## src/rtl/tmept_loader.sv

```systemverilog
// Boot-time program loader: parses checksummed frames from a byte stream, writes
// their payload into program RAM and holds the CPU in reset until the end command.
module tmept_loader #(
    parameter int unsigned TIMEOUT   = 65535,
    parameter logic [7:0]  SYNC_DATA = 8'hA5,
    parameter logic [7:0]  SYNC_END  = 8'h5A
) (
    input  logic        clk,
    input  logic        rst_n,
    input  logic [7:0]  rx_data,
    input  logic        rx_valid,
    output logic        rx_ready,
    output logic        wr_en,
    output logic [15:0] wr_addr,
    output logic [7:0]  wr_data,
    output logic        cpu_hold,
    output logic        load_done,
    output logic        err_chk,
    output logic        err_timeout,
    output logic [7:0]  frames_ok
);

    typedef enum logic [2:0] {
        ST_HUNT   = 3'd0,
        ST_ADDR_H = 3'd1,
        ST_ADDR_L = 3'd2,
        ST_LEN    = 3'd3,
        ST_DATA   = 3'd4,
        ST_CHK    = 3'd5,
        ST_DONE   = 3'd6
    } state_t;

    localparam logic [15:0] IDLE_LAST = 16'(TIMEOUT - 1);

    // Running frame checksum: plain modulo-256 sum.
    function automatic logic [7:0] chk_add(input logic [7:0] acc, input logic [7:0] b);
        chk_add = acc + b;
    endfunction

    state_t       state_r, state_s;
    logic [7:0]   sum_r;
    logic [15:0]  ptr_r;
    logic [8:0]   cnt_r;
    logic [15:0]  idle_r;
    logic         wr_en_r, cpu_hold_r, load_done_r, err_chk_r, err_timeout_r;
    logic [15:0]  wr_addr_r;
    logic [7:0]   wr_data_r, frames_ok_r;

    logic         rx_ready_s, accept_s, in_frame_s, timeout_s;
    logic         wr_fire_s, frame_good_s, frame_bad_s;
    logic [7:0]   sum_next_s;

    assign rx_ready_s = (state_r != ST_DONE);
    assign accept_s   = rx_valid & rx_ready_s;
    assign in_frame_s = (state_r != ST_HUNT) && (state_r != ST_DONE);
    // An accept in the expiry cycle wins over the timeout.
    assign timeout_s  = in_frame_s && !accept_s && (idle_r == IDLE_LAST);
    assign sum_next_s = chk_add(sum_r, rx_data);

    // Next-state and per-byte action decode.
    always_comb begin
        state_s      = state_r;
        wr_fire_s    = 1'b0;
        frame_good_s = 1'b0;
        frame_bad_s  = 1'b0;
        case (state_r)
            ST_HUNT: begin
                if (accept_s && rx_data == SYNC_DATA) begin
                    state_s = ST_ADDR_H;
                end else if (accept_s && rx_data == SYNC_END) begin
                    state_s = ST_DONE;
                end else begin
                    state_s = ST_HUNT;
                end
            end
            ST_ADDR_H: begin
                if (accept_s) state_s = ST_ADDR_L;
                else if (timeout_s) state_s = ST_HUNT;
                else state_s = ST_ADDR_H;
            end
            ST_ADDR_L: begin
                if (accept_s) state_s = ST_LEN;
                else if (timeout_s) state_s = ST_HUNT;
                else state_s = ST_ADDR_L;
            end
            ST_LEN: begin
                if (accept_s) state_s = ST_DATA;
                else if (timeout_s) state_s = ST_HUNT;
                else state_s = ST_LEN;
            end
            ST_DATA: begin
                if (accept_s) begin
                    wr_fire_s = 1'b1;
                    if (cnt_r == 9'd1) state_s = ST_CHK;
                    else state_s = ST_DATA;
                end else if (timeout_s) begin
                    state_s = ST_HUNT;
                end else begin
                    state_s = ST_DATA;
                end
            end
            ST_CHK: begin
                if (accept_s) begin
                    state_s = ST_HUNT;
                    if (sum_next_s == 8'h00) frame_good_s = 1'b1;
                    else frame_bad_s = 1'b1;
                end else if (timeout_s) begin
                    state_s = ST_HUNT;
                end else begin
                    state_s = ST_CHK;
                end
            end
            ST_DONE: state_s = ST_DONE;
            default: state_s = ST_HUNT;
        endcase
    end

    // State register.
    always_ff @(posedge clk or negedge rst_n) begin
        if (!rst_n) state_r <= ST_HUNT;
        else        state_r <= state_s;
    end

    // Frame datapath: checksum, pointer, remaining count and idle timer.
    always_ff @(posedge clk or negedge rst_n) begin
        if (!rst_n) begin
            sum_r  <= 8'h00;
            ptr_r  <= 16'h0000;
            cnt_r  <= 9'd0;
            idle_r <= 16'h0000;
        end else begin
            if (!in_frame_s || accept_s || timeout_s) idle_r <= 16'h0000;
            else                                      idle_r <= idle_r + 16'd1;
            if (accept_s) begin
                sum_r <= (state_r == ST_HUNT) ? 8'h00 : sum_next_s;
                case (state_r)
                    ST_ADDR_H: ptr_r[15:8] <= rx_data;
                    ST_ADDR_L: ptr_r[7:0]  <= rx_data;
                    ST_LEN:    cnt_r <= (rx_data == 8'h00) ? 9'd256 : {1'b0, rx_data};
                    ST_DATA: begin
                        ptr_r <= ptr_r + 16'd1;
                        cnt_r <= cnt_r - 9'd1;
                    end
                    default: ;
                endcase
            end
        end
    end

    // Registered RAM write port and status outputs.
    always_ff @(posedge clk or negedge rst_n) begin
        if (!rst_n) begin
            wr_en_r       <= 1'b0;
            wr_addr_r     <= 16'h0000;
            wr_data_r     <= 8'h00;
            cpu_hold_r    <= 1'b1;
            load_done_r   <= 1'b0;
            err_chk_r     <= 1'b0;
            err_timeout_r <= 1'b0;
            frames_ok_r   <= 8'h00;
        end else begin
            wr_en_r <= wr_fire_s;
            if (wr_fire_s) begin
                wr_addr_r <= ptr_r;
                wr_data_r <= rx_data;
            end
            if (state_s == ST_DONE) begin
                cpu_hold_r  <= 1'b0;
                load_done_r <= 1'b1;
            end
            if (frame_bad_s) err_chk_r <= 1'b1;
            if (timeout_s)   err_timeout_r <= 1'b1;
            if (frame_good_s && frames_ok_r != 8'hFF) frames_ok_r <= frames_ok_r + 8'd1;
        end
    end

    assign rx_ready    = rx_ready_s;
    assign wr_en       = wr_en_r;
    assign wr_addr     = wr_addr_r;
    assign wr_data     = wr_data_r;
    assign cpu_hold    = cpu_hold_r;
    assign load_done   = load_done_r;
    assign err_chk     = err_chk_r;
    assign err_timeout = err_timeout_r;
    assign frames_ok   = frames_ok_r;

endmodule

```

## config.mk

```make
export PLATFORM = asap7
export DESIGN_NAME = tmept_loader
export DESIGN_NICKNAME = d
export VERILOG_FILES = /design/src/rtl/tmept_loader.sv
export SDC_FILE = /design/constraint.sdc
export NUM_CORES = 1
export LEC_CHECK = 0
export BUFFER_PORTS_ARGS = -buffer_cell BUFx4_ASAP7_75t_R
export CORE_UTILIZATION = 40
export CORNER = TC
export CTS_CLUSTER_DIAMETER = 25
export DETAILED_ROUTE_END_ITERATION = 8
export PLACE_DENSITY_LB_ADDON = 0.1
export SKIP_CTS_REPAIR_TIMING = 1
export SLEW_MARGIN = 20
export SYNTH_ARGS = -nofsm -noshare
export SYNTH_HDL_FRONTEND = slang
export SYNTH_SLANG_ARGS = --single-unit
```

## constraint.sdc

```tcl
# times in ps, capacitances in fF
create_clock -name clk -period 470 [get_ports clk]
set_input_delay 23.5 -clock clk [delete_from_list [all_inputs] [get_ports clk]]
set_output_delay 23.5 -clock clk [all_outputs]
set_load 0.5 [all_outputs]
```

## asap7_excerpts/config.mk

```make
# Some lines of asap7/config.mk
# The design's config.mk overrides what is set with ?=.
export DONT_USE_CELLS          = *x1p*_ASAP7* *xp*_ASAP7*
export DONT_USE_CELLS          += SDF* ICG*
export PLACE_DENSITY ?= 0.60
export MIN_ROUTING_LAYER       ?= M2
export MIN_CLK_ROUTING_LAYER   ?= M4
export MAX_ROUTING_LAYER       ?= M7
```

## asap7_excerpts/tech.lef

```lef
# Some lines of asap7/lef/asap7_tech_1x_201209.lef
LAYER M2
  TYPE ROUTING ;
  DIRECTION HORIZONTAL ;
  WIDTH 0.018 ;
  PITCH 0.045 0.036 ;
END M2
LAYER M3
  TYPE ROUTING ;
  DIRECTION VERTICAL ;
  PITCH 0.036 ;
  WIDTH 0.018 ;
END M3
LAYER M4
  TYPE ROUTING ;
  DIRECTION HORIZONTAL ;
  PITCH 0.048 ;
  WIDTH 0.024 ;
END M4
LAYER M5
  TYPE ROUTING ;
  DIRECTION VERTICAL ;
  PITCH 0.048 ;
  WIDTH 0.024 ;
END M5
LAYER M6
  TYPE ROUTING ;
  DIRECTION HORIZONTAL ;
  PITCH 0.064 ;
  WIDTH 0.032 ;
END M6
LAYER M7
  TYPE ROUTING ;
  DIRECTION VERTICAL ;
  PITCH 0.064 ;
  WIDTH 0.032 ;
  TYPE ROUTING ;
  DIRECTION VERTICAL ;
END M7
# Some lines of asap7/lef/asap7sc7p5t_28_R_1x_220121a.lef
SITE asap7sc7p5t
  CLASS CORE ;
  SIZE 0.054 BY 0.270 ;
END asap7sc7p5t
```

## asap7_excerpts/setRC.tcl

```tcl
# Some lines of asap7/setRC.tcl
# Resistance in kohm and capacitance in fF, per um of wire. Final timing uses extracted values instead.
set_layer_rc -layer M2 -resistance 4.62311E-02 -capacitance 1.84542E-01
set_layer_rc -layer M3 -resistance 3.63251E-02 -capacitance 1.53955E-01
set_layer_rc -layer M4 -resistance 2.03083E-02 -capacitance 1.89434E-01
set_layer_rc -layer M5 -resistance 1.93005E-02 -capacitance 1.71593E-01
set_layer_rc -layer M6 -resistance 1.18619E-02 -capacitance 1.76146E-01
set_layer_rc -layer M7 -resistance 1.25311E-02 -capacitance 1.47030E-01
set_wire_rc -signal -resistance 3.23151E-02 -capacitance 1.73323E-01
set_wire_rc -clock -resistance 5.13971E-02 -capacitance 1.44549E-01
```

## asap7_excerpts/cells.lib

```liberty
/* Parts of the Liberty data used for synthesis and timing (excerpt, values as in the source). It
   holds, for a selection of cell families, the type with the most instances after synthesis (run
   1). Some cells of the worst setup path after layout (run 1) are included. Delay tables are given
   for some arcs of that path, cut to the rows and columns near its slews and loads. Of an arc's
   conditions, only those that set its delay on the path are kept. Units and nominal conditions, the
   same in each file, are given once. Other cells, attributes and tables are omitted. */
/* asap7/lib/NLDM/asap7sc7p5t_AO_RVT_TT_nldm_211120.lib.gz */
library (asap7sc7p5t_AO_RVT_TT_nldm_211120) {
  delay_model : table_lookup;
  capacitive_load_unit (1,ff);
  leakage_power_unit : "1pW";
  time_unit : "1ps";
  voltage_unit : "1V";
  nom_temperature : 25;
  nom_voltage : 0.7;
  operating_conditions (PVT_0P7V_25C) {
    process : 1;
    temperature : 25;
    voltage : 0.7;
  }
  cell (AO21x1_ASAP7_75t_R) {
    area : 0.08748;
    leakage_power () {
      value : 121.333;
    }
    pin (Y) {
      direction : output;
      function : "(A1 * A2) + (B)";
    }
    pin (A1) {
      direction : input;
      capacitance : 0.556025;
    }
    pin (A2) {
      direction : input;
      capacitance : 0.57002;
    }
    pin (B) {
      direction : input;
      capacitance : 0.570737;
    }
  }
}
/* asap7/lib/NLDM/asap7sc7p5t_INVBUF_RVT_TT_nldm_220122.lib.gz */
library (asap7sc7p5t_INVBUF_RVT_TT_nldm_211120) {
  lu_table_template (delay_template_7x7_x1) {
    variable_1 : input_net_transition;
    variable_2 : total_output_net_capacitance;
  }
  cell (INVx1_ASAP7_75t_R) {
    area : 0.04374;
    leakage_power () {
      value : 51.1588;
    }
    pin (Y) {
      direction : output;
      function : "!A";
      timing () {
        related_pin : "A";
        timing_sense : negative_unate;
        timing_type : combinational;
        cell_fall (delay_template_7x7_x1) {
          index_1 ("40, 80");
          index_2 ("0.72, 1.44, 2.88");
          values ( \
            "13.269, 17.8226, 24.5832", \
            "17.3575, 23.7179, 33.1966" \
          );
        }
      }
    }
    pin (A) {
      direction : input;
      capacitance : 0.619928;
    }
  }
}
/* asap7/lib/NLDM/asap7sc7p5t_OA_RVT_TT_nldm_211120.lib.gz */
library (asap7sc7p5t_OA_RVT_TT_nldm_211120) {
  cell (OA21x2_ASAP7_75t_R) {
    area : 0.10206;
    leakage_power () {
      value : 177.822;
    }
    pin (Y) {
      direction : output;
      function : "(A1 * B) + (A2 * B)";
    }
    pin (A1) {
      direction : input;
      capacitance : 0.554684;
    }
    pin (A2) {
      direction : input;
      capacitance : 0.584891;
    }
    pin (B) {
      direction : input;
      capacitance : 0.572654;
    }
  }
}
/* asap7/lib/NLDM/asap7sc7p5t_SEQ_RVT_TT_nldm_220123.lib */
library (asap7sc7p5t_SEQ_RVT_TT_nldm_220123) {
  lu_table_template (delay_template_7x7) {
    variable_1 : input_net_transition;
    variable_2 : total_output_net_capacitance;
  }
  cell (DFFASRHQNx1_ASAP7_75t_R) {
    area : 0.37908;
    leakage_power () {
      value : 288.555;
    }
    pin (QN) {
      direction : output;
      function : "IQN";
      timing () {
        related_pin : "CLK";
        timing_sense : non_unate;
        timing_type : rising_edge;
        cell_rise (delay_template_7x7) {
          index_1 ("10, 20, 40");
          index_2 ("2.88, 5.76");
          values ( \
            "66.7304, 80.8384", \
            "70.0939, 84.197", \
            "75.668, 89.7751" \
          );
        }
      }
    }
    pin (CLK) {
      direction : input;
      capacitance : 0.462899;
    }
    pin (D) {
      direction : input;
      capacitance : 0.561679;
    }
    pin (RESETN) {
      direction : input;
      capacitance : 0.73979;
    }
    pin (SETN) {
      direction : input;
      capacitance : 1.07945;
    }
    ff (IQN,IQNN) {
      clear : "!SETN";
      clocked_on : "CLK";
      next_state : "!D";
      preset : "!RESETN";
    }
  }
}
/* asap7/lib/NLDM/asap7sc7p5t_SIMPLE_RVT_TT_nldm_211120.lib.gz */
library (asap7sc7p5t_SIMPLE_RVT_TT_nldm_211120) {
  lu_table_template (delay_template_7x7_x1) {
    variable_1 : input_net_transition;
    variable_2 : total_output_net_capacitance;
  }
  cell (AND3x1_ASAP7_75t_R) {
    area : 0.08748;
    leakage_power () {
      value : 100.76;
    }
    pin (Y) {
      direction : output;
      function : "(A * B * C)";
      timing () {
        related_pin : "B";
        timing_sense : positive_unate;
        timing_type : combinational;
        cell_rise (delay_template_7x7_x1) {
          index_1 ("40, 80");
          index_2 ("0.72, 1.44, 2.88");
          values ( \
            "30.2558, 34.1009, 40.6426", \
            "36.0929, 39.9638, 46.6283" \
          );
        }
      }
    }
    pin (A) {
      direction : input;
      capacitance : 0.589755;
    }
    pin (B) {
      direction : input;
      capacitance : 0.553015;
    }
    pin (C) {
      direction : input;
      capacitance : 0.55229;
    }
  }
  cell (MAJx2_ASAP7_75t_R) {
    area : 0.13122;
    pin (Y) {
      direction : output;
      function : "(A * B) + (A * C) + (B * C)";
      timing () {
        related_pin : "C";
        timing_sense : positive_unate;
        timing_type : combinational;
        when : "(!A * B)";
        cell_fall (delay_template_7x7_x1) {
          index_1 ("10, 20");
          index_2 ("1.44, 2.88");
          values ( \
            "28.7274, 32.2831", \
            "31.6061, 35.1627" \
          );
        }
      }
    }
    pin (A) {
      direction : input;
      capacitance : 0.597618;
    }
    pin (B) {
      direction : input;
      capacitance : 1.12771;
    }
    pin (C) {
      direction : input;
      capacitance : 0.95901;
    }
  }
  cell (XNOR2x1_ASAP7_75t_R) {
    area : 0.17496;
    pin (Y) {
      direction : output;
      function : "(A * B) + (!A * !B)";
      timing () {
        related_pin : "B";
        timing_sense : positive_unate;
        timing_type : combinational;
        when : "A";
        cell_rise (delay_template_7x7_x1) {
          index_1 ("20, 40, 80");
          index_2 ("0.72, 1.44");
          values ( \
            "22.8288, 24.8575", \
            "26.5616, 28.6793", \
            "32.2689, 34.4642" \
          );
        }
      }
    }
    pin (A) {
      direction : input;
      capacitance : 1.51956;
    }
    pin (B) {
      direction : input;
      capacitance : 1.51635;
    }
  }
}
```

== Use of the excerpt's cells after synthesis (run 1) ==
{| class="wikitable"
|+ Instances and area
! cell type !! number !! area (um^2)
|-
| DFFASRHQNx1 || 89 || 33.738
|-
| INVx1 || 77 || 3.368
|-
| AO21x1 || 51 || 4.461
|-
| AND3x1 || 38 || 3.324
|-
| OA21x2 || 33 || 3.368
|-
| MAJx2 || 3 || 0.394
|-
| XNOR2x1 || 2 || 0.350
|-
| other types (31) || 243 || 25.748
|-
| all cells || 536 || 74.752
|}

== Slew, load and delay along the final worst setup path (run 1) ==
Loads are pin plus wire capacitance. Wire resistance can move a delay away from a plain table lookup.

* Kind: register -> register
* Launch clock arrival: 63.2 ps

{| class="wikitable"
|+ Arcs
! cell type !! pins !! transitions !! wire delay to the input (ps) !! input slew (ps) !! fanout !! load capacitance (fF) !! cell delay (ps) !! output arrival (ps)
|-
| DFFASRHQNx1 || CLK to QN || rise to rise || 0.0 || 24.4 || 4 || 2.95 || 71.5 || 134.8
|-
| INVx1 || A to Y || rise to fall || 0.4 || 40.4 || 2 || 1.64 || 18.7 || 153.9
|-
| AND2x2 || A to Y || fall to fall || 0.2 || 21.0 || 1 || 1.59 || 26.0 || 180.1
|-
| FAx1 || CI to CON || fall to rise || 0.1 || 10.8 || 2 || 1.67 || 28.0 || 208.2
|-
| INVx1 || A to Y || rise to fall || 0.1 || 49.5 || 1 || 0.99 || 16.1 || 224.3
|-
| MAJx2 || C to Y || fall to fall || 0.1 || 17.8 || 2 || 1.54 || 31.2 || 255.6
|-
| AOI21x1 || A2 to Y || fall to rise || 0.1 || 12.7 || 2 || 2.03 || 17.5 || 273.1
|-
| XOR2x2 || B to Y || rise to rise || 0.2 || 24.8 || 1 || 0.68 || 25.4 || 298.6
|-
| AND5x1 || E to Y || rise to rise || 0.1 || 9.4 || 1 || 0.91 || 41.7 || 340.3
|-
| AND4x1 || C to Y || rise to rise || 0.1 || 18.8 || 9 || 7.03 || 59.7 || 400.1
|-
| AND3x1 || B to Y || rise to rise || 1.2 || 71.0 || 2 || 2.66 || 44.1 || 445.4
|-
| XNOR2x1 || B to Y || rise to rise || 0.2 || 30.7 || 1 || 0.66 || 24.6 || 470.3
|}

* Data arrival time: 470.3 ps
* Required time: 515.7 ps
* Path slack: 45.4 ps

==> Implementation_results.wiki, run 1 <==
{| class="wikitable"
! Metric !! Value
|-
| Max Slew Vio Count || 0
|-
| CP max FO || 9
|-
| Most frequently used flop master after synthesis || DFFASRHQNx1_ASAP7_75t_R
|-
| Switching part of the total || 0.361
|-
| Combinational Power Share || 0.458
|-
| Leading post-synthesis cells by instance count || 89 x DFFASRHQNx1_ASAP7_75t_R, 77 x INVx1_ASAP7_75t_R, 51 x AO21x1_ASAP7_75t_R, 38 x AND3x1_ASAP7_75t_R, 33 x OA21x2_ASAP7_75t_R
|-
| Worst-case headroom to the max-slew limit || 0.0429
|-
| Worst setup EP type || register
|-
| P_sw || 0.000330 W
|-
| Synth top area cells || DFFASRHQNx1_ASAP7_75t_R 45%, AO21x1_ASAP7_75t_R 6.0%, INVx1_ASAP7_75t_R 4.5%, OA21x2_ASAP7_75t_R 4.5%, AND3x1_ASAP7_75t_R 4.4%
|-
| Number of instances in the synthesized netlist || 536
|-
| Number of core rows || 50
|-
| Warnings from Yosys || 1
|-
| Maximum root-to-sink buffer count || 2
|-
| Chip Width || 15.7 µm
|-
| Tmin final || 425 ps
|-
| Placeable core region || 184 µm²
|-
| Area share of the largest cell type after synthesis || 0.451
|-
| Post-Syn Area || 74.8 µm²
|-
| Clock Pin Slew Worst Setup and Hold Paths || 27 ps
|-
| Number of endpoints failing setup at the final stage || 0
|-
| Cell Count, Final, Fillers Out || 767
|-
| Routed Wire Length || 1530 µm
|-
| Transition time at the pin with the least slew margin || 306 ps
|-
| Run status || complete, but fails checks
|-
| Post-route fraction of the period consumed by the critical path || 0.903
|-
| Number of placed cells counting well taps || 750
|-
| Layout area overhead || 15.5%
|-
| Unique cell type count in the Yosys netlist || 38
|-
| Via total after detailed routing || 5332
|-
| Startpoint-to-endpoint class of the critical path || reg2reg
|-
| Root buffer selected by CTS || BUFx4_ASAP7_75t_R
|-
| Setup slack on the worst flop-to-flop path || 45 ps
|-
| Number of global-route vias before repair || 4892
|-
| Number of violations of the max-capacitance limit || 0
|-
| Worst IR drop on VDD || 2.23 mV
|-
| Upper clock frequency limit || 2.35 GHz
|-
| Total internal power || 0.000584 W
|-
| Most repeated cell in the gate-level netlist after synthesis || DFFASRHQNx1_ASAP7_75t_R
|-
| Final weighted congestion in routability-driven placement || 0.541
|-
| Leakage power total || 58.3 nW
|-
| Setup Total Neg Slack || 0 ps
|-
| Total of flip-flops plus latches after synthesis || 89
|-
| Share of the yosys chip area belonging to registers || 0.451
|-
| Minimum setup slack in the final design || 45.4 ps
|-
| Proportion of layout cells with a drive suffix above 1 || 0.247
|-
| Inserted Clock Buffers || 9
|-
| Number of input and output port buffers inserted || 48
|-
| Post-layout net count || 674
|-
| RSZ-0062 raised after global routing || no
|-
| Place WS || 42.8 ps
|-
| Pre-Repair DR Iteration Count || 4
|-
| Kind of path behind the tightest hold check || in2async
|-
| First-pass GRT wire length || 2450 µm
|-
| Pwr/cell area || 10600 nW/µm²
|-
| Post-route DRC violation count || 0
|-
| Critical Path Start Type || register
|-
| Starting utilization of the core area || 0.407
|-
| Clock Sink Count || 89
|-
| Hold Fails Final Rpt || 33
|-
| Sequential share of power || 0.403
|-
| Final-layout fill cell count || 969
|-
| Die H || 15.7 µm
|-
| Detailed Route Iter0 Violations || 97
|-
| Pin count of the biggest net entering global routing || 90
|-
| Violations in the final reports || hold timing
|-
| Worst Hold Margin || -20.5 ps
|-
| Antenna Cells || 0
|-
| Via density per instance || 6.95
|-
| Setup skew after layout || 4.21 ps
|-
| Clk network pwr share || 0.139
|-
| Synth Area per Inst || 0.139 µm²
|-
| H-tree depth reported by CTS || 3
|-
| Final core occ || 0.470
|-
| I/O pin total || 49
|-
| TritonCTS clock tree || done
|-
| Routed length per placed instance || 1.99 µm
|-
| Overall global routing resource usage || 0.0773
|-
| Cell type contributing the most total cell area after synthesis || DFFASRHQNx1_ASAP7_75t_R
|-
| Total gr overflow || 0
|-
| Crit path arrival time || 470 ps
|-
| Synth async-reset ratio || 1.00
|-
| Clock Latency Late Sink || 65 ps
|-
| Detailed Place HPWL || 1040 µm
|-
| Overall die area || 246 µm²
|-
| Detail Route Antenna Nets || 0
|-
| Required time at the endpoint of the critical path || 516 ps
|}
sequential cells by signal, indices dropped and copies added (netlist names), 3 cells and up:
| signal | count |
|---|---|
| cnt_r | 9 |
| frames_ok | 8 |
| idle_r | 16 |
| ptr_r | 16 |
| state_r | 3 |
| sum_r | 8 |
| wr_addr | 16 |
| wr_data | 8 |
logic make-up (layout without fill, tap and decap cells):
group | Yosys count | in the layout | share of synthesized area
simple gates | 169 | 169 | 0.205
fa+ha+maj | 4 | 4 | 0.00800
buf+inv | 104 | 147 | 0.0747
compound gates | 144 | 144 | 0.206
xor+xnor | 25 | 25 | 0.0540
flops | 89 | 89 | 0.451
other cells | 1 | 89 | 0.000585
path summary, 6_finish.rpt:
path / depth (start not counted) / startpoint / end
setup reg to reg: 11 / sum_r[0] / frames_ok[1]
hold / removal: 1 / rst_n / sum_r[4]
min in group clk: 3 / rx_data[0] / sum_r[0]
hold reg to reg: 1 / err_timeout / err_timeout
setup / recovery: 11 / sum_r[0] / frames_ok[1]
max in group asynchronous: 1 / rst_n / cpu_hold
layer usage:
layer / part of all wire / global-route usage / routed length (µm)
M4: 0.069 / 0.0164 / 105
M3: 0.48 / 0.152 / 735
M7: 0 / 0 / 0
M5: 0.028 / 0.0248 / 43
M6: 0 / 0 / 0
M2: 0.42 / 0.185 / 640
worst max-delay path, cell delays in order, from the launching register on:
cell,delay [ps]
DFFASRHQNx1_ASAP7_75t_R,72
INVx1_ASAP7_75t_R,19
AND2x2_ASAP7_75t_R,26
FAx1_ASAP7_75t_R,28
INVx1_ASAP7_75t_R,16
MAJx2_ASAP7_75t_R,31
AOI21x1_ASAP7_75t_R,17
XOR2x2_ASAP7_75t_R,25
AND5x1_ASAP7_75t_R,42
AND4x1_ASAP7_75t_R,60
AND3x1_ASAP7_75t_R,44
XNOR2x1_ASAP7_75t_R,25
area by class of cell:
type                       instances  area (µm²)  share of cell area
clock buffer                      14        1.41              0.0164
clock inverter                     2       0.146             0.00169
inverter                          77        3.37              0.0390
multi-input combinational        342        35.4               0.410
sequential                        89        33.7               0.391
tap                              100        2.92              0.0338
tie                               89        3.89              0.0451
timing repair buffer              54        5.47              0.0633
power groups by stage:
stage	sequential (W)	combinational, W	clock [W]
after floorplan	0.000361	0.000329	0
after global placement	0.000373	0.000415	0
after detailed placement	0.000375	0.000419	0
after CTS	0.000368	0.000421	0.000130
after global routing	0.000373	0.000442	0.000137
final	0.000368	0.000419	0.000127
cell usage in the layout (no fill, tap or decap), types with 19 or more instances in the layout:
| cell | n |
|---|---|
| TIEHIx1_ASAP7_75t_R | 89 |
| OR3x1_ASAP7_75t_R | 29 |
| INVx1_ASAP7_75t_R | 77 |
| DFFASRHQNx1_ASAP7_75t_R | 89 |
| AO22x1_ASAP7_75t_R | 19 |
| BUFx4_ASAP7_75t_R | 57 |
| NAND2x1_ASAP7_75t_R | 27 |
| AND3x1_ASAP7_75t_R | 38 |
| NOR2x1_ASAP7_75t_R | 21 |
| OA21x2_ASAP7_75t_R | 33 |
| AO21x1_ASAP7_75t_R | 51 |
metrics by stage:
| step | power, W | area [µm²] |
|---|---|---|
| 3_5_place_dp | 0.000793 | 84.7 |
| 4_1_cts | 0.000920 | 86.3 |
| 5_1_grt | 0.000953 | 86.3 |
| 6_report | 0.000915 | 86.3 |
| 2_1_floorplan | 0.000690 | 78.6 |
| 3_3_place_gp | 0.000789 | 84.7 |
Power figures use the tool's default switching activity.
==> run 2: changes to the inputs <==
==> constraint.sdc (replaced) <==
# times in ps, capacitances in fF
create_clock -name clk -period 350 [get_ports clk]
set_input_delay 17.5 -clock clk [delete_from_list [all_inputs] [get_ports clk]]
set_output_delay 17.5 -clock clk [all_outputs]
set_load 0.5 [all_outputs]
==> run 2 against run 1 <==
- the flow finishes with violations (setup timing)
- routed wire length grew 4.0%
- global-route usage grew 0.20 points
- largest cell class unchanged
- highest routed layer unchanged
- via count grew 3.3%
- largest power group unchanged
- power grew 42%
- cell count grew 6.9%
==> Implementation_results.wiki, run 2 (synthesis results as in run 1) <==
{| class="wikitable"
! Metric !! Value
|-
| Overall global routing resource usage || 0.0792
|-
| Total internal power || 0.000833 W
|-
| Chip Width || 15.7 µm
|-
| Number of input and output port buffers inserted || 48
|-
| Proportion of layout cells with a drive suffix above 1 || 0.306
|-
| Depth of the most critical reg-to-reg path || 11
|-
| Final Total Pwr || 0.00130 W
|-
| Hold Fails Final Rpt || 0
|-
| M3 layer wire length in the routed design || 787 µm
|-
| Detailed Route Iter0 Violations || 146
|-
| Setup slack on the worst flop-to-flop path || -33 ps
|-
| Clock Pin Slew Worst Setup and Hold Paths || 28 ps
|-
| Multi-input gate area in the final layout || 35.4 µm²
|-
| Upper clock frequency limit || 2.61 GHz
|-
| Most frequent cells in the layout || 89 x DFFASRHQNx1_ASAP7_75t_R, 89 x TIEHIx1_ASAP7_75t_R, 77 x INVx1_ASAP7_75t_R, 57 x BUFx4_ASAP7_75t_R, 52 x BUFx3_ASAP7_75t_R
|-
| I/O pin total || 49
|-
| Setup skew after layout || 4.45 ps
|-
| Number of global-route vias before repair || 5060
|-
| Post-layout net count || 728
|-
| Required time at the endpoint of the critical path || 397 ps
|-
| Antenna Cells || 0
|-
| Routed length per placed instance || 1.93 µm
|-
| Switching part of the total || 0.357
|-
| Pwr/cell area || 14200 nW/µm²
|-
| Clock Latency Late Sink || 66 ps
|-
| Routed Wire Length || 1590 µm
|-
| Final-layout fill cell count || 981
|-
| Overall die area || 246 µm²
|-
| Run status || complete, but fails checks
|-
| Starting utilization of the core area || 0.407
|-
| H-tree depth reported by CTS || 3
|-
| Clk network pwr share || 0.136
|-
| Setup Total Neg Slack || -199 ps
|-
| Sequential share of power || 0.370
|-
| Detailed Place HPWL || 1100 µm
|-
| Worst setup EP type || register
|-
| Critical register-to-register path startpoint || sum_r[0]
|-
| Reg-to-reg endpoint || frames_ok[2]
|-
| CP max FO || 8
|-
| Worst path bufs/invs || 2
|-
| Post-route DRC violation count || 0
|-
| Die H || 15.7 µm
|-
| Wire length on M2 || 644 µm
|-
| TritonCTS clock tree || done
|-
| Kind of path behind the tightest hold check || in2reg
|-
| P_sw || 0.000463 W
|-
| Final core occ || 0.496
|-
| Final weighted congestion in routability-driven placement || 0.546
|-
| Number of violations of the max-capacitance limit || 0
|-
| Maximum root-to-sink buffer count || 2
|-
| Placeable core region || 184 µm²
|-
| Startpoint-to-endpoint class of the critical path || reg2reg
|-
| Root buffer selected by CTS || BUFx4_ASAP7_75t_R
|-
| Transition time at the pin with the least slew margin || 123 ps
|-
| Leakage power total || 65.9 nW
|-
| Cell-by-cell trace of the critical path || INVx1 > AND2x2 > FAx1 > INVx1 > MAJx2 > AOI21x1 > XOR2x2 > AND5x1 > AND4x2 > AND4x1 > XNOR2x1
|-
| Detail Route M4 WL || 116 µm
|-
| Detail Route Antenna Nets || 0
|-
| Pre-Repair DR Iteration Count || 4
|-
| Timing endpoint of the critical path || frames_ok[2]
|-
| Number of endpoints failing setup at the final stage || 8
|-
| Clock Sink Count || 89
|-
| RSZ-0062 raised after global routing || yes
|-
| Via total after detailed routing || 5506
|-
| Crit path arrival time || 430 ps
|-
| Violations in the final reports || setup timing
|-
| Max Slew Vio Count || 0
|-
| Combinational Power Share || 0.495
|-
| Worst-case headroom to the max-slew limit || 0.617
|-
| Cell repeated most along the worst path || INVx1_ASAP7_75t_R
|-
| Reg area || 33.7 µm²
|-
| Inserted Clock Buffers || 9
|-
| Tmin final || 383 ps
|-
| Stages on worst setup path || 11
|-
| Total gr overflow || 0
|-
| Post-route fraction of the period consumed by the critical path || 1.09
|-
| Slowest CP cell || DFFASRHQNx1_ASAP7_75t_R
|-
| Critical Path Start Type || register
|-
| Peak per-stage delay on the critical path || 65 ps
|-
| Via density per instance || 6.71
|-
| Delay-heaviest family, CP || simple AND/OR/NAND/NOR gates
|-
| Number of core rows || 50
|-
| Worst IR drop on VDD || 2.82 mV
|-
| Crit path from || sum_r[0]
|-
| Layout area overhead || 21.8%
|-
| Pin count of the biggest net entering global routing || 56
|-
| Minimum setup slack in the final design || -33.1 ps
|-
| First-pass GRT wire length || 2500 µm
|-
| Worst Hold Margin || 3.60 ps
|}
## run 2: changes by cell type in the layout (fill, tap and decap cells not counted), sizes merged
| cell | delta |
|---|---|
| BUF | +52 |
| INV | +1 |
## run 2: routing by layer
metal / GRT usage / vias to the layer above / share of wire
M1: - / 2094 / -
M2: 0.187 / 3130 / 0.41
M3: 0.159 / 243 / 0.50
M4: 0.0171 / 39 / 0.073
M5: 0.0236 / 0 / 0.024
M6: 0 / 0 / 0
M7: 0 / - / 0
## run 2: worst min-delay path by stage
| stage | startpoint | to | depth (start not counted) |
|---|---|---|---|
| after floorplan | rst_n | cpu_hold | 0 |
| after global placement | rst_n | frames_ok[4] | 1 |
| after detailed placement | rst_n | frames_ok[4] | 1 |
| after CTS | rst_n | frames_ok[4] | 1 |
| after global routing | rx_data[7] | wr_data[7] | 3 |
| final | rx_data[7] | wr_data[7] | 3 |
## run 2: metrics by stage
stage                     setup WS [ps]  instances  instance area (µm²)
after CTS                         -55.5        811                 90.4
after global placement            -53.3        796                 88.8
after global routing              -41.7        820                 91.1
after detailed placement          -56.1        796                 88.8
final                             -33.1        820                 91.1
after floorplan                   -46.3        624                 78.6
## run 2: area by class of cell
type | instances | share of cell area
Clock buffer | 12 | 0.0139
Clock inverter | 3 | 0.00336
Inverter | 77 | 0.0370
Multi-Input combinational cell | 342 | 0.389
Sequential cell | 89 | 0.370
Tap cell | 100 | 0.0320
Tie cell | 89 | 0.0427
Timing Repair Buffer | 108 | 0.112
## run 2: power groups by stage
stage                     Sequential [W]  Combinational [W]  Clock (W)
final                           0.000479           0.000641   0.000176
after CTS                       0.000479           0.000639   0.000180
after floorplan                 0.000485           0.000442          0
after global routing            0.000486           0.000675   0.000188
after global placement          0.000487           0.000631          0
after detailed placement        0.000487           0.000637          0
## run 2: worst register-to-register path, stage delays in order, from the launching register on
cell and delay, ps:
DFFASRHQNx1_ASAP7_75t_R 65, INVx1_ASAP7_75t_R 16, AND2x2_ASAP7_75t_R 23, FAx1_ASAP7_75t_R 22
INVx1_ASAP7_75t_R 14, MAJx2_ASAP7_75t_R 26, AOI21x1_ASAP7_75t_R 13, XOR2x2_ASAP7_75t_R 34
AND5x1_ASAP7_75t_R 38, AND4x2_ASAP7_75t_R 49, AND4x1_ASAP7_75t_R 42, XNOR2x1_ASAP7_75t_R 23
==> run 3: changes to the inputs <==
--- a/config.mk
+++ b/config.mk
@@ -10,6 +10,7 @@
 export CORNER = TC
 export CTS_CLUSTER_DIAMETER = 25
 export DETAILED_ROUTE_END_ITERATION = 8
+export HOLD_SLACK_MARGIN = 5.0
 export PLACE_DENSITY_LB_ADDON = 0.1
 export SKIP_CTS_REPAIR_TIMING = 1
 export SLEW_MARGIN = 20
==> run 3 against run 2 <==
- the run still ends with setup timing unresolved
- flip-flop and latch count unchanged
- sequential share of layout area down 0.13 points
- non-clock buffer count up 3
- maximum frequency about the same
- count of clock-buffer cells in the layout unchanged
- critical endpoint unchanged
==> Implementation_results.wiki, run 3 (synthesis results as in run 1) <==
{| class="wikitable"
! Metric !! Value
|-
| Switching part of the total || 0.357
|-
| Detail Route M4 WL || 117 µm
|-
| Wire length on M2 || 653 µm
|-
| Clk network pwr share || 0.135
|-
| RSZ-0062 raised after global routing || yes
|-
| H-tree depth reported by CTS || 3
|-
| Maximum root-to-sink buffer count || 2
|-
| Number of endpoints failing setup at the final stage || 8
|-
| Post-layout net count || 731
|-
| Overall global routing resource usage || 0.0792
|-
| Worst IR drop on VDD || 2.81 mV
|-
| Placeable core region || 184 µm²
|-
| Detailed Place HPWL || 1100 µm
|-
| Total gr overflow || 0
|-
| Routed Wire Length || 1590 µm
|-
| Via density per instance || 6.70
|-
| M3 layer wire length in the routed design || 783 µm
|-
| Post-route fraction of the period consumed by the critical path || 1.09
|-
| Proportion of layout cells with a drive suffix above 1 || 0.308
|-
| Die H || 15.7 µm
|-
| Starting utilization of the core area || 0.407
|-
| Detail Route Antenna Nets || 0
|-
| Number of core rows || 50
|-
| Required time at the endpoint of the critical path || 396 ps
|-
| Antenna Cells || 0
|-
| Total internal power || 0.000834 W
|-
| Worst-case headroom to the max-slew limit || 0.641
|-
| Crit path arrival time || 429 ps
|-
| Pwr/cell area || 14200 nW/µm²
|-
| P_sw || 0.000462 W
|-
| Hold Fails Final Rpt || 0
|-
| Routed length per placed instance || 1.93 µm
|-
| Pin count of the biggest net entering global routing || 56
|-
| Minimum setup slack in the final design || -32.9 ps
|-
| Pre-Repair DR Iteration Count || 3
|-
| Clock Sink Count || 89
|-
| Leakage power total || 66.3 nW
|-
| Inserted Clock Buffers || 9
|-
| Most frequent cells in the layout || 89 x DFFASRHQNx1_ASAP7_75t_R, 89 x TIEHIx1_ASAP7_75t_R, 77 x INVx1_ASAP7_75t_R, 57 x BUFx4_ASAP7_75t_R, 52 x BUFx3_ASAP7_75t_R
|-
| Transition time at the pin with the least slew margin || 115 ps
|-
| Startpoint-to-endpoint class of the critical path || reg2reg
|-
| Upper clock frequency limit || 2.61 GHz
|-
| Number of input and output port buffers inserted || 48
|-
| First-pass GRT wire length || 2500 µm
|-
| Clock Pin Slew Worst Setup and Hold Paths || 28 ps
|-
| CP max FO || 8
|-
| Clock Latency Late Sink || 66 ps
|-
| Area after detailed placement || 88.8 µm²
|-
| Worst setup EP type || register
|-
| Combinational Power Share || 0.495
|-
| Final core occ || 0.498
|-
| Post-route cell area || 91.4 µm²
|-
| Critical Path Start Type || register
|-
| Post-route DRC violation count || 0
|-
| Setup skew after layout || 4.43 ps
|-
| Violations in the final reports || setup timing
|-
| Chip Width || 15.7 µm
|-
| Layout area overhead || 22.3%
|-
| I/O pin total || 49
|-
| Run status || complete, but fails checks
|-
| Detailed Route Iter0 Violations || 164
|-
| TritonCTS clock tree || done
|-
| Max Slew Vio Count || 0
|-
| Sequential share of power || 0.369
|-
| Number of global-route vias before repair || 5060
|-
| Final weighted congestion in routability-driven placement || 0.546
|-
| Tmin final || 383 ps
|-
| Via total after detailed routing || 5510
|-
| Kind of path behind the tightest hold check || in2reg
|-
| Root buffer selected by CTS || BUFx4_ASAP7_75t_R
|-
| Overall die area || 246 µm²
|-
| Number of violations of the max-capacitance limit || 0
|}
## run 3: changes by cell type in the layout (fill, tap and decap cells not counted), sizes merged
| cell | before | now |
|---|---|---|
| BUF | 120 | 123 |
## run 3: stage by stage
stage                     hold slack, ps  total power [W]  worst slack (ps)  TNS, ps  std cells
after detailed placement            49.2          0.00112             -56.1     -357        796
after global routing                7.33          0.00135             -41.7     -271        823
after CTS                          -25.9          0.00130             -55.5     -392        811
final                               10.1          0.00130             -32.9     -197        823
after global placement              48.5          0.00112             -53.3     -330        796
after floorplan                    -9.17         0.000927             -46.3     -254        624
## run 3: layout make-up
type / count / area, µm²
Clock buffer: 12 / 1.27
Inverter: 77 / 3.37
Timing Repair Buffer: 111 / 10.5
Fill cell: 980 / 92.3
Tap cell: 100 / 2.92
Sequential cell: 89 / 33.7
Tie cell: 89 / 3.89
Clock inverter: 3 / 0.306
Multi-Input combinational cell: 342 / 35.4
## run 3: layer usage
layer / part of all wire / GRT usage
M2: 0.41 / 0.187
M3: 0.49 / 0.159
M4: 0.073 / 0.0171
M5: 0.023 / 0.0236
M6: 0 / 0
M7: 0 / 0
## run 3: final timing paths
| path | start | endpoint | slack [ps] | depth (start not counted) |
|---|---|---|---|---|
| setup / recovery | sum_r[0] | frames_ok[2] | -33 | 11 |
| hold / removal | rx_data[6] | wr_data[6] | 10 | 3 |
| setup reg to reg | sum_r[0] | frames_ok[2] | -33 | 11 |
| hold reg to reg | err_chk | err_chk | 55 | 1 |
| max in group asynchronous | rst_n | idle_r[13] | 279 | 5 |
| min in group asynchronous | rst_n | cnt_r[6] | 17 | 5 |
## run 3: power groups by stage
stage               combinational (W)  sequential (W)  clock, W
finish                       0.000642        0.000479  0.000175
global route                 0.000676        0.000486  0.000188
CTS                          0.000639        0.000479  0.000180
detailed placement           0.000637        0.000487         0
global placement             0.000631        0.000487         0
floorplan                    0.000442        0.000485         0
## run 3: critical path, stage by stage, from the launching register on
cell	delay (ps)
DFFASRHQNx1_ASAP7_75t_R	64
INVx1_ASAP7_75t_R	16
AND2x2_ASAP7_75t_R	23
FAx1_ASAP7_75t_R	21
INVx1_ASAP7_75t_R	14
MAJx2_ASAP7_75t_R	26
AOI21x1_ASAP7_75t_R	13
XOR2x2_ASAP7_75t_R	34
AND5x1_ASAP7_75t_R	37
AND4x2_ASAP7_75t_R	49
AND4x1_ASAP7_75t_R	40
XNOR2x1_ASAP7_75t_R	23
